**src/rtl/led_pattern_ctrl.sv**
```systemverilog
// -----------------------------------------------------------------------------
// led_pattern_ctrl
//
// N-channel LED pattern engine on the OPB register bus. A programmable divider
// derives a tick from OPB_CLK. The tick advances one of four patterns: bouncing
// chase, manual, alternating or blink. The raw pattern is gated by the global
// enable and a PWM dimmer, XORed with a per-channel polarity mask, and then
// registered onto the LEDs.
//
// Ports:
//   OPB_CLK   in   1      sole clock, rising edge
//   OPB_RST   in   1      asynchronous, active-high reset
//   OPB_DI    in   32     write data
//   OPB_DO    out  32     read data (combinational, 0 when not reading/unmapped)
//   OPB_ADDR  in   3      register select
//   OPB_RE    in   1      read strobe
//   OPB_WE    in   1      write strobe, register updates on the strobed edge
//   LED_OUT   out  N_LED  registered LED drives
//   TICK_SQ   out  1      square wave, toggles on every tick
//
// Register map: 0 CNTRL {enable, mode[1:0]}, 1 CLKDIV, 2 PATTERN (RO),
// 3 STATE {dir, pos[7:0]} (RO), 4 MANUAL, 5 INVERT, 6 DUTY, 7 TICKCNT (RO).
// -----------------------------------------------------------------------------
module led_pattern_ctrl #(
    parameter int                   N_LED       = 15,
    parameter int                   DIV_WIDTH   = 32,
    parameter logic [DIV_WIDTH-1:0] DEFAULT_DIV = DIV_WIDTH'(2000000),
    parameter int                   PWM_WIDTH   = 8,
    parameter logic [31:0]          MANUAL_RST  = 32'h2AA
) (
    input  logic             OPB_CLK,
    input  logic             OPB_RST,
    input  logic [31:0]      OPB_DI,
    output logic [31:0]      OPB_DO,
    input  logic [2:0]       OPB_ADDR,
    input  logic             OPB_RE,
    input  logic             OPB_WE,
    output logic [N_LED-1:0] LED_OUT,
    output logic             TICK_SQ
);

    localparam logic [1:0] MODE_CHASE  = 2'd0;
    localparam logic [1:0] MODE_MANUAL = 2'd1;
    localparam logic [1:0] MODE_ALT    = 2'd2;
    localparam logic [1:0] MODE_BLINK  = 2'd3;

    localparam logic [2:0] ADDR_CNTRL   = 3'd0;
    localparam logic [2:0] ADDR_CLKDIV  = 3'd1;
    localparam logic [2:0] ADDR_PATTERN = 3'd2;
    localparam logic [2:0] ADDR_STATE   = 3'd3;
    localparam logic [2:0] ADDR_MANUAL  = 3'd4;
    localparam logic [2:0] ADDR_INVERT  = 3'd5;
    localparam logic [2:0] ADDR_DUTY    = 3'd6;
    localparam logic [2:0] ADDR_TICKCNT = 3'd7;

    localparam logic [7:0] LAST_POS = 8'(N_LED - 1);

    // Alternating base mask: bit 0 set, every other bit after it.
    function automatic logic [N_LED-1:0] alt_mask();
        logic [N_LED-1:0] m;
        for (int i = 0; i < N_LED; i++) m[i] = ((i % 2) == 0);
        return m;
    endfunction

    localparam logic [N_LED-1:0] ALT_MASK = alt_mask();

    // Programmable registers
    logic [1:0]           mode;
    logic                 enable;
    logic [DIV_WIDTH-1:0] clkdiv;
    logic [N_LED-1:0]     manual;
    logic [N_LED-1:0]     invert;
    logic [PWM_WIDTH-1:0] duty;
    logic [31:0]          tickcnt;

    // Engine state
    logic [DIV_WIDTH-1:0] div_cnt;
    logic [PWM_WIDTH-1:0] pwm_cnt;
    logic [7:0]           pos;
    logic                 dir;
    logic                 phase;

    logic [7:0]           pos_nxt;
    logic                 dir_nxt;
    logic [N_LED-1:0]     pattern;
    logic                 div_wrap;
    logic                 tick;
    logic                 gate;

    logic wr_cntrl, wr_clkdiv, wr_manual, wr_invert, wr_duty, mode_change;

    assign wr_cntrl    = OPB_WE && (OPB_ADDR == ADDR_CNTRL);
    assign wr_clkdiv   = OPB_WE && (OPB_ADDR == ADDR_CLKDIV);
    assign wr_manual   = OPB_WE && (OPB_ADDR == ADDR_MANUAL);
    assign wr_invert   = OPB_WE && (OPB_ADDR == ADDR_INVERT);
    assign wr_duty     = OPB_WE && (OPB_ADDR == ADDR_DUTY);
    assign mode_change = wr_cntrl && (OPB_DI[1:0] != mode);

    // CLKDIV of 0 or 1 wraps every cycle. A CLKDIV write restarts the divider
    // and suppresses the tick that would otherwise fall on that edge.
    assign div_wrap = (clkdiv <= DIV_WIDTH'(1)) || (div_cnt == clkdiv - DIV_WIDTH'(1));
    assign tick     = div_wrap && !wr_clkdiv;

    // Full-scale duty holds the gate open; otherwise it is a compare against
    // the free-running counter, so DUTY=0 closes it completely.
    assign gate = (&duty) || (pwm_cnt < duty);

    // NOTE: every signal assigned in always_comb gets a default first, so no
    // path leaves it unassigned and no latch is inferred.
    always_comb begin
        pos_nxt = pos;
        dir_nxt = dir;
        if (N_LED > 1) begin
            if (!dir) begin
                pos_nxt = pos + 8'd1;
                dir_nxt = (pos_nxt == LAST_POS);
            end else begin
                pos_nxt = pos - 8'd1;
                dir_nxt = (pos_nxt != 8'd0);
            end
        end
    end

    always_comb begin
        pattern = '0;
        case (mode)
            MODE_CHASE:  pattern = N_LED'(1) << pos;
            MODE_MANUAL: pattern = manual;
            MODE_ALT:    pattern = phase ? ~ALT_MASK : ALT_MASK;
            MODE_BLINK:  pattern = phase ? '1 : '0;
            default:     pattern = '0;
        endcase
    end

    // NOTE: all sequential state uses non-blocking assignments, so every
    // right-hand side sees pre-edge values regardless of statement order.
    always_ff @(posedge OPB_CLK or posedge OPB_RST) begin
        if (OPB_RST) begin
            mode    <= MODE_CHASE;
            enable  <= 1'b1;
            clkdiv  <= DEFAULT_DIV;
            manual  <= MANUAL_RST[N_LED-1:0];
            invert  <= '0;
            duty    <= '1;
        end else begin
            if (wr_cntrl) begin
                mode   <= OPB_DI[1:0];
                enable <= OPB_DI[2];
            end
            if (wr_clkdiv) clkdiv <= OPB_DI[DIV_WIDTH-1:0];
            if (wr_manual) manual <= OPB_DI[N_LED-1:0];
            if (wr_invert) invert <= OPB_DI[N_LED-1:0];
            if (wr_duty)   duty   <= OPB_DI[PWM_WIDTH-1:0];
        end
    end

    // Divider, tick counter and square wave run regardless of enable.
    always_ff @(posedge OPB_CLK or posedge OPB_RST) begin
        if (OPB_RST) begin
            div_cnt <= '0;
            pwm_cnt <= '0;
            tickcnt <= '0;
            TICK_SQ <= 1'b0;
        end else begin
            div_cnt <= (wr_clkdiv || div_wrap) ? '0 : div_cnt + DIV_WIDTH'(1);
            pwm_cnt <= pwm_cnt + PWM_WIDTH'(1);
            if (tick) begin
                tickcnt <= tickcnt + 32'd1;
                TICK_SQ <= ~TICK_SQ;
            end
        end
    end

    // A mode change restarts the pattern and wins over a coincident tick.
    always_ff @(posedge OPB_CLK or posedge OPB_RST) begin
        if (OPB_RST) begin
            pos   <= '0;
            dir   <= 1'b0;
            phase <= 1'b0;
        end else if (mode_change) begin
            pos   <= '0;
            dir   <= 1'b0;
            phase <= 1'b0;
        end else if (tick && enable) begin
            case (mode)
                MODE_CHASE: begin
                    pos <= pos_nxt;
                    dir <= dir_nxt;
                end
                MODE_ALT, MODE_BLINK: phase <= ~phase;
                default: ;
            endcase
        end
    end

    always_ff @(posedge OPB_CLK or posedge OPB_RST) begin
        if (OPB_RST) LED_OUT <= '0;
        else         LED_OUT <= (pattern & {N_LED{enable & gate}}) ^ invert;
    end

    always_comb begin
        OPB_DO = '0;
        if (OPB_RE) begin
            case (OPB_ADDR)
                ADDR_CNTRL:   OPB_DO = {29'd0, enable, mode};
                ADDR_CLKDIV:  OPB_DO = 32'(clkdiv);
                ADDR_PATTERN: OPB_DO = 32'(pattern);
                ADDR_STATE:   OPB_DO = {23'd0, dir, pos};
                ADDR_MANUAL:  OPB_DO = 32'(manual);
                ADDR_INVERT:  OPB_DO = 32'(invert);
                ADDR_DUTY:    OPB_DO = 32'(duty);
                ADDR_TICKCNT: OPB_DO = tickcnt;
                default:      OPB_DO = '0;
            endcase
        end
    end

endmodule

```
**config.mk**
```make
export PLATFORM = asap7
export DESIGN_NAME = led_pattern_ctrl
export DESIGN_NICKNAME = d
export VERILOG_FILES = /design/src/rtl/led_pattern_ctrl.sv
export SDC_FILE = /design/constraint.sdc
export NUM_CORES = 1
export LEC_CHECK = 0
export BUFFER_PORTS_ARGS = -buffer_cell BUFx2_ASAP7_75t_R
export CAP_MARGIN = 20
export CORE_ASPECT_RATIO = 0.9
export CORE_MARGIN = 1
export CORE_UTILIZATION = 24
export CORNER = BC
export CTS_CLUSTER_DIAMETER = 40
export CTS_CLUSTER_SIZE = 12
export DETAILED_ROUTE_END_ITERATION = 16
export GPL_ROUTABILITY_DRIVEN = 0
export PLACE_DENSITY = 0.42
export SLEW_MARGIN = 0
export SYNTH_ARGS = -nofsm -noshare
export SYNTH_HDL_FRONTEND = slang
export SYNTH_SLANG_ARGS = --single-unit
```
**constraint.sdc**
```tcl
# times in ps, capacitances in fF
create_clock -name OPB_CLK -period 490 [get_ports OPB_CLK]
set_input_delay 24.5 -clock OPB_CLK [delete_from_list [all_inputs] [get_ports OPB_CLK]]
set_output_delay 24.5 -clock OPB_CLK [all_outputs]
set_load 10 [all_outputs]
```
==> flow_metrics.env, run 1 <==
export IMPL_run_status="finished, final reports clean"
export IMPL_rows=91
export IMPL_yosys_most_used_dff="DFFASRHQNx1"
export IMPL_grt_overflow_total=0
export IMPL_fin_crit_ps=443.3
export IMPL_timing_hold_violations_final=0
export IMPL_fp_dieArea_um2=792.8
export IMPL_drt_vias_per_instance=7.447
export IMPL_m2_length_mm=2.183
export IMPL_part_of_the_cycle_the_worst_path_needs_pct=90.47
export IMPL_cts_buffers_inserted=17
export IMPL_worst_skew_pair_late_latency_ps=65
export IMPL_synth_warnings=1
export IMPL_firstDrtPassIters=4
export IMPL_grt_start_max_net_pins=71
export IMPL_layout_area_overhead_vs_synth_pct=17.30
export IMPL_critPathKind="reg -> reg"
export IMPL_finalSetupTns_ps=0
export IMPL_pin_count=87
export IMPL_place_port_buffers=86
export IMPL_fraction_of_layout_cells_with_a_size_suffix_above_1_pct=39.82
export IMPL_worst_path_max_fanout=23
export IMPL_startpoint_type="flop"
export IMPL_cts_max_level=4
export IMPL_worstReg2RegEnd="tickcnt[27]"
export IMPL_clock_sinks=171
export IMPL_track_usage_pct=7.243
export IMPL_reg2reg_slack_ps=47
export IMPL_fmax_mhz=2256
export IMPL_final_antenna_net_count=0
export IMPL_synth_cell_area_um2=164.2
export IMPL_cap_violations=0
export IMPL_diodes=0
export IMPL_floorplan_core_area_um2=676.7
export IMPL_irDropWorstVdd_mv=4.252
export IMPL_route_vias_total=12410
export IMPL_worst_slew_pin_slew_ps=276.3
export IMPL_required_ps=536
export IMPL_cts_buffer_depth=2
export IMPL_postLayoutCellArea_um2=192.6
export IMPL_synthArstFlopShare_pct=100.0
export IMPL_postSynthCellCount=1134
export IMPL_timing_slew_headroom_pct=13.65
export IMPL_die_h_um=26.81
export IMPL_start_util_pct=24.26
export IMPL_seq_area_frac_synth_pct=39.48
export IMPL_m4WireLength_um=323
export IMPL_cts_root_buffer_cell="BUFx8"
export IMPL_tritoncts="built"
export IMPL_hpwl_mm=3.515
export IMPL_postSynthRegisterBits=171
export IMPL_syn_avg_cell_area_um2=0.1448
export IMPL_setup_viol_count_final=0
export IMPL_power_leakage_uw=0.1054
export IMPL_yosys_cell_types_count=43
export IMPL_path_clk_slew_ps=13
export IMPL_number_of_global_route_vias_before_repair=10950
export IMPL_wire_per_inst_um=2.857
export IMPL_worstHoldPathType="in -> async"
export IMPL_wire_length_of_the_first_global_routing_pass_mm=6.906
export IMPL_drc=0
export IMPL_die_width_um=29.57
export IMPL_regToRegStartpoint="clkdiv[2]"
export IMPL_dr_first_iter_drc_count=319
export IMPL_timing_max_transition_violations_final=0
export IMPL_routed_wirelength_mm=4.762
export IMPL_post_dp_cell_area_um2=179.6
export IMPL_wl_m3_mm=2.148
export IMPL_unrepaired_setup_endpoints_after_global_routing="false"
export IMPL_crit_arrival_ps=490
export IMPL_fin_nets=1466
export IMPL_worst_r2r_path_depth=9
export IMPL_worst_setup_path_end_kind="flop"
export IMPL_finClkSkew_ps=7.300
export IMPL_power_density_mw_per_mm2=9644
-- cell usage in the layout, fill, tap and decap left out, types with 45 or more instances in the layout --
cell type    instances
AND2x2              52
BUFx2              174
XNOR2x2             49
NOR2x1              45
XOR2x2              50
INVx1               72
OA21x2              90
TIEHIx1            171
AND3x1              58
NAND2x1            112
DFFASRHQNx1        171
-- cell type report --
type                            count  area, µm²
Clock buffer                       18      5.482
Clock inverter                     13      1.108
Fill cell                        3103      484.1
Inverter                           73      3.237
Multi-Input combinational cell    802      89.62
Sequential cell                   171      64.82
Tap cell                          228      6.648
Tie cell                          171      7.480
Timing Repair Buffer              191      14.17
-- through the flow --
stage | setup slack (ps) | std cells | power, µW | utilization (%) | hold WS, ps
global placement | 62.35 | 1548 | 1258 | 26.54 | 40.98
finish | 46.69 | 1667 | 1857 | 28.46 | 3.057
detailed placement | 59.96 | 1548 | 1257 | 26.54 | 41.08
floorplan | 121.1 | 1304 | 1159 | - | 25.99
CTS | 55.47 | 1666 | 1872 | 28.45 | 0.6586
global route | 33.30 | 1667 | 1917 | 28.46 | 1.703
-- synthesized netlist by cell type (2+ instances only) --
library cell	count	area (µm²)
AOI21x1	14	1.633
OA211x2	24	2.799
AO221x1	7	1.021
NOR3x1	2	0.3208
OR5x1	11	1.283
AO21x1	24	2.100
XNOR2x2	49	7.859
OR2x2	17	1.487
OR3x1	41	3.587
OAI22x1	17	2.479
NAND2x1	112	9.798
NOR2x1	45	3.937
OAI21x1	16	1.866
OR2x4	5	0.5832
AND5x1	28	3.266
BUFx3	5	0.4374
AOI22x1	4	0.5832
XOR2x2	50	8.019
OR3x4	3	0.3937
MAJx2	2	0.2624
AO22x1	3	0.3937
OA22x2	28	4.082
AND4x1	31	3.164
OA21x2	90	9.185
BUFx2	81	5.905
AND3x1	58	5.074
OR4x1	27	2.756
AO31x2	6	1.400
OR3x2	2	0.2041
OR4x2	3	0.3499
OA222x2	16	2.799
DFFASRHQNx1	171	64.82
NAND3x1	9	1.443
INVx1	73	3.193
AND2x2	52	4.549
-- worst max-delay path: stages (launching register included) --
cell	delay [ps]
DFFASRHQNx1	60
AND4x1	71
AND4x1	51
OA211x2	29
AND5x1	28
AND4x1	25
AND4x1	28
OAI21x1	44
OR5x1	47
XOR2x2	26
-- logic make-up (layout without fill, tap and decap cells) --
family | count (synthesis) | in the layout | share of synthesized area [%]
other | 1 | 171 | 0.02664
buffers and inverters | 160 | 295 | 5.897
DFF | 171 | 171 | 39.48
xor gates and xnor gates | 100 | 100 | 9.778
and+or+nand+nor | 448 | 448 | 25.85
AOI/OAI and AO/OA | 252 | 252 | 18.80
adders and majority gates | 2 | 2 | 0.1599
-- flip-flops by register name (all words and copies together) (netlist names) --
name and flops:
TICK_SQ 1, duty 8, pos 8, tickcnt 32, pwm_cnt 8, invert 15
dir 1, enable 1, div_cnt 32, manual 15, mode 2, LED_OUT 15
clkdiv 32, phase 1
-- per-layer routing --
metal | vias to the layer above | GRT usage (%) | share of wire [%]
M1 | 4422 | - | -
M2 | 7281 | 18.65 | 46
M3 | 626 | 13.23 | 45
M4 | 85 | 1.937 | 6.8
M5 | 0 | 1.831 | 2.2
M6 | 0 | 0 | 0
M7 | - | 0 | 0
-- worst max path at each step --
stage,end,from,slack [ps],cells after the start
after global placement,tickcnt[27],clkdiv[2],62,9
after CTS,tickcnt[15],clkdiv[2],55,9
after detailed placement,tickcnt[15],clkdiv[2],60,9
after global routing,tickcnt[27],clkdiv[2],33,9
final,tickcnt[27],clkdiv[2],47,9
after floorplan,div_cnt[30],div_cnt[1],121,10
-- where the power goes --
group          internal [µW]  total, µW  switching (µW)  leakage, µW
Sequential               541        655             114       0.0204
Combinational            301        617             316       0.0787
Clock                    338        585             247      0.00634
Total                   1180       1860             678        0.105
-- repair_timing --
item                                   CTS  global route
endpoints found under the hold margin  121             2
resized for setup                        0             0
hold buffers                            87             1
setup buffers                            0             0
(Power assumes the default switching activity.)
==> inputs of run 2 (changes only) <==
--- a/config.mk
+++ b/config.mk
@@ -7,6 +7,8 @@
 export LEC_CHECK = 0
 export BUFFER_PORTS_ARGS = -buffer_cell BUFx2_ASAP7_75t_R
 export CAP_MARGIN = 20
+export CELL_PAD_IN_SITES_DETAIL_PLACEMENT = 1
+export CELL_PAD_IN_SITES_GLOBAL_PLACEMENT = 1
 export CORE_ASPECT_RATIO = 0.9
 export CORE_MARGIN = 1
 export CORE_UTILIZATION = 24
@@ -15,7 +17,7 @@
 export CTS_CLUSTER_SIZE = 12
 export DETAILED_ROUTE_END_ITERATION = 16
 export GPL_ROUTABILITY_DRIVEN = 0
-export PLACE_DENSITY = 0.42
+export PLACE_DENSITY = 0.48
 export SLEW_MARGIN = 0
 export SYNTH_ARGS = -nofsm -noshare
 export SYNTH_HDL_FRONTEND = slang
==> flow_metrics.env, run 2 (synthesis gave the netlist of run 1 again) <==
export IMPL_run_status="finished, final reports clean"
export IMPL_worst_path_max_fanout=14
export IMPL_layout_cells_most_common_list="172 x BUFx2, 171 x DFFASRHQNx1, 171 x TIEHIx1"
export IMPL_diodes=0
export IMPL_start_util_pct=24.26
export IMPL_finClkSkew_ps=5.227
export IMPL_gr_usage_m3_pct=13.57
export IMPL_finalSetupTns_ps=0
export IMPL_registers_with_the_highest_flip_flop_counts="clkdiv: 32 flops, div_cnt: 32 flops, tickcnt: 32 flops"
export IMPL_fp_dieArea_um2=792.8
export IMPL_wire_length_of_the_first_global_routing_pass_mm=7.048
export IMPL_startpoint_type="flop"
export IMPL_timing_max_transition_violations_final=0
export IMPL_grt_util_m4_pct=1.545
export IMPL_layout_area_overhead_vs_synth_pct=17.50
export IMPL_worst_setup_path_end_kind="flop"
export IMPL_unrepaired_setup_endpoints_after_global_routing="false"
export IMPL_place_port_buffers=86
export IMPL_cts_buffer_depth=2
export IMPL_critPathKind="reg -> reg"
export IMPL_timing_hold_violations_final=0
export IMPL_drc=0
export IMPL_use_m2_pct=19.52
export IMPL_worstHoldPathType="in -> async"
export IMPL_setup_viol_count_final=0
export IMPL_path_clk_slew_ps=12
export IMPL_fin_nets=1462
export IMPL_fin_cells=1664
export IMPL_hpwl_mm=3.628
export IMPL_layout_cells_most_common="BUFx2"
export IMPL_fmax_mhz=2348
export IMPL_cap_violations=0
export IMPL_part_of_the_cycle_the_worst_path_needs_pct=86.93
export IMPL_power_density_mw_per_mm2=9801
export IMPL_die_h_um=26.81
export IMPL_cts_root_buffer_cell="BUFx8"
export IMPL_drt_vias_per_instance=7.373
export IMPL_busiest_layer="M2"
export IMPL_dpl_cell_count=1547
export IMPL_cts_setup_buffers=0
export IMPL_floorplan_core_area_um2=676.7
export IMPL_pin_count=87
export IMPL_power_leakage_uw=0.1059
export IMPL_number_of_global_route_vias_before_repair=11120
export IMPL_cts_max_level=4
export IMPL_routed_wirelength_mm=4.840
export IMPL_route_vias_total=12270
export IMPL_worst_skew_pair_late_latency_ps=63
export IMPL_die_width_um=29.57
export IMPL_irDropWorstVdd_mv=4.434
export IMPL_wire_per_inst_um=2.909
export IMPL_crit_arrival_ps=472
export IMPL_dr_first_iter_drc_count=254
export IMPL_worst_slew_pin_slew_ps=217.7
export IMPL_required_ps=536
export IMPL_clock_sinks=171
export IMPL_timing_slew_headroom_pct=31.96
export IMPL_rows=91
export IMPL_firstDrtPassIters=4
export IMPL_cts_buffers_inserted=17
export IMPL_tritoncts="built"
export IMPL_fraction_of_layout_cells_with_a_size_suffix_above_1_pct=39.69
export IMPL_grt_start_max_net_pins=57
export IMPL_final_antenna_net_count=0
export IMPL_track_usage_pct=7.395
export IMPL_grt_overflow_total=0
export IMPL_fin_crit_ps=425.9
run 2: changes by cell type in the layout (fill, tap and decap cells not counted), sizes merged:
cell / change
INV: -5
BUF: +2
run 2: layout make-up:
| cell class | count | area, µm² |
|---|---|---|
| Sequential cell | 171 | 64.82 |
| Clock buffer | 24 | 6.430 |
| Fill cell | 3508 | 483.8 |
| Timing Repair Buffer | 187 | 13.98 |
| Tie cell | 171 | 7.480 |
| Inverter | 73 | 3.237 |
| Clock inverter | 8 | 0.6853 |
| Tap cell | 228 | 6.648 |
| Multi-Input combinational cell | 802 | 89.62 |
run 2: report_power, final:
part           switching [µW]  internal, µW  total, µW
Combinational             315           300        615
Clock                     241           378        619
Sequential                115           541        656
run 2: repair_timing:
action | CTS | global route
resized for setup | 0 | 0
endpoints found under the hold margin | 112 | 0
hold buffers | 85 | 0
run 2: per-stage QoR:
stage	total power, µW	cell area, µm²	hold slack (ps)	setup WS [ps]	utilization (%)
floorplan	1159	171.6	25.99	121.1	-
global placement	1259	179.6	41.00	74.47	26.54
detailed placement	1260	179.6	41.00	72.19	26.54
CTS	1909	192.9	0.05214	68.95	28.51
global route	1952	192.9	0.9489	55.44	28.51
finish	1891	192.9	3.922	64.06	28.51
run 2: worst paths after layout:
path | slack [ps] | cells past startpoint | endpoint | start
max | 64 | 10 | tickcnt[3] | clkdiv[8]
min | 4 | 4 | manual[0] | OPB_RST
max reg2reg | 64 | 10 | tickcnt[3] | clkdiv[8]
min reg2reg | 43 | 0 | pwm_cnt[0] | pwm_cnt[0]
max in group asynchronous | 365 | 5 | enable | OPB_RST
min in group OPB_CLK | 4 | 4 | invert[12] | OPB_DI[12]
run 2: routing by layer:
layer / routed length [µm] / share of wire [%]
M5: 97 / 2.0
M6: 0 / 0
M4: 250 / 5.2
M2: 2281 / 47
M7: 0 / 0
M3: 2211 / 46
run 2: worst max-delay path, cell delays in order, from the launching register on:
cell and delay, ps:
DFFASRHQNx1 66, AND4x1 55, AND4x1 53, OA211x2 29
AND5x1 28, AND4x1 26, AND4x1 28, OAI21x1 29
BUFx6f 33, OR4x1 30, XOR2x2 25
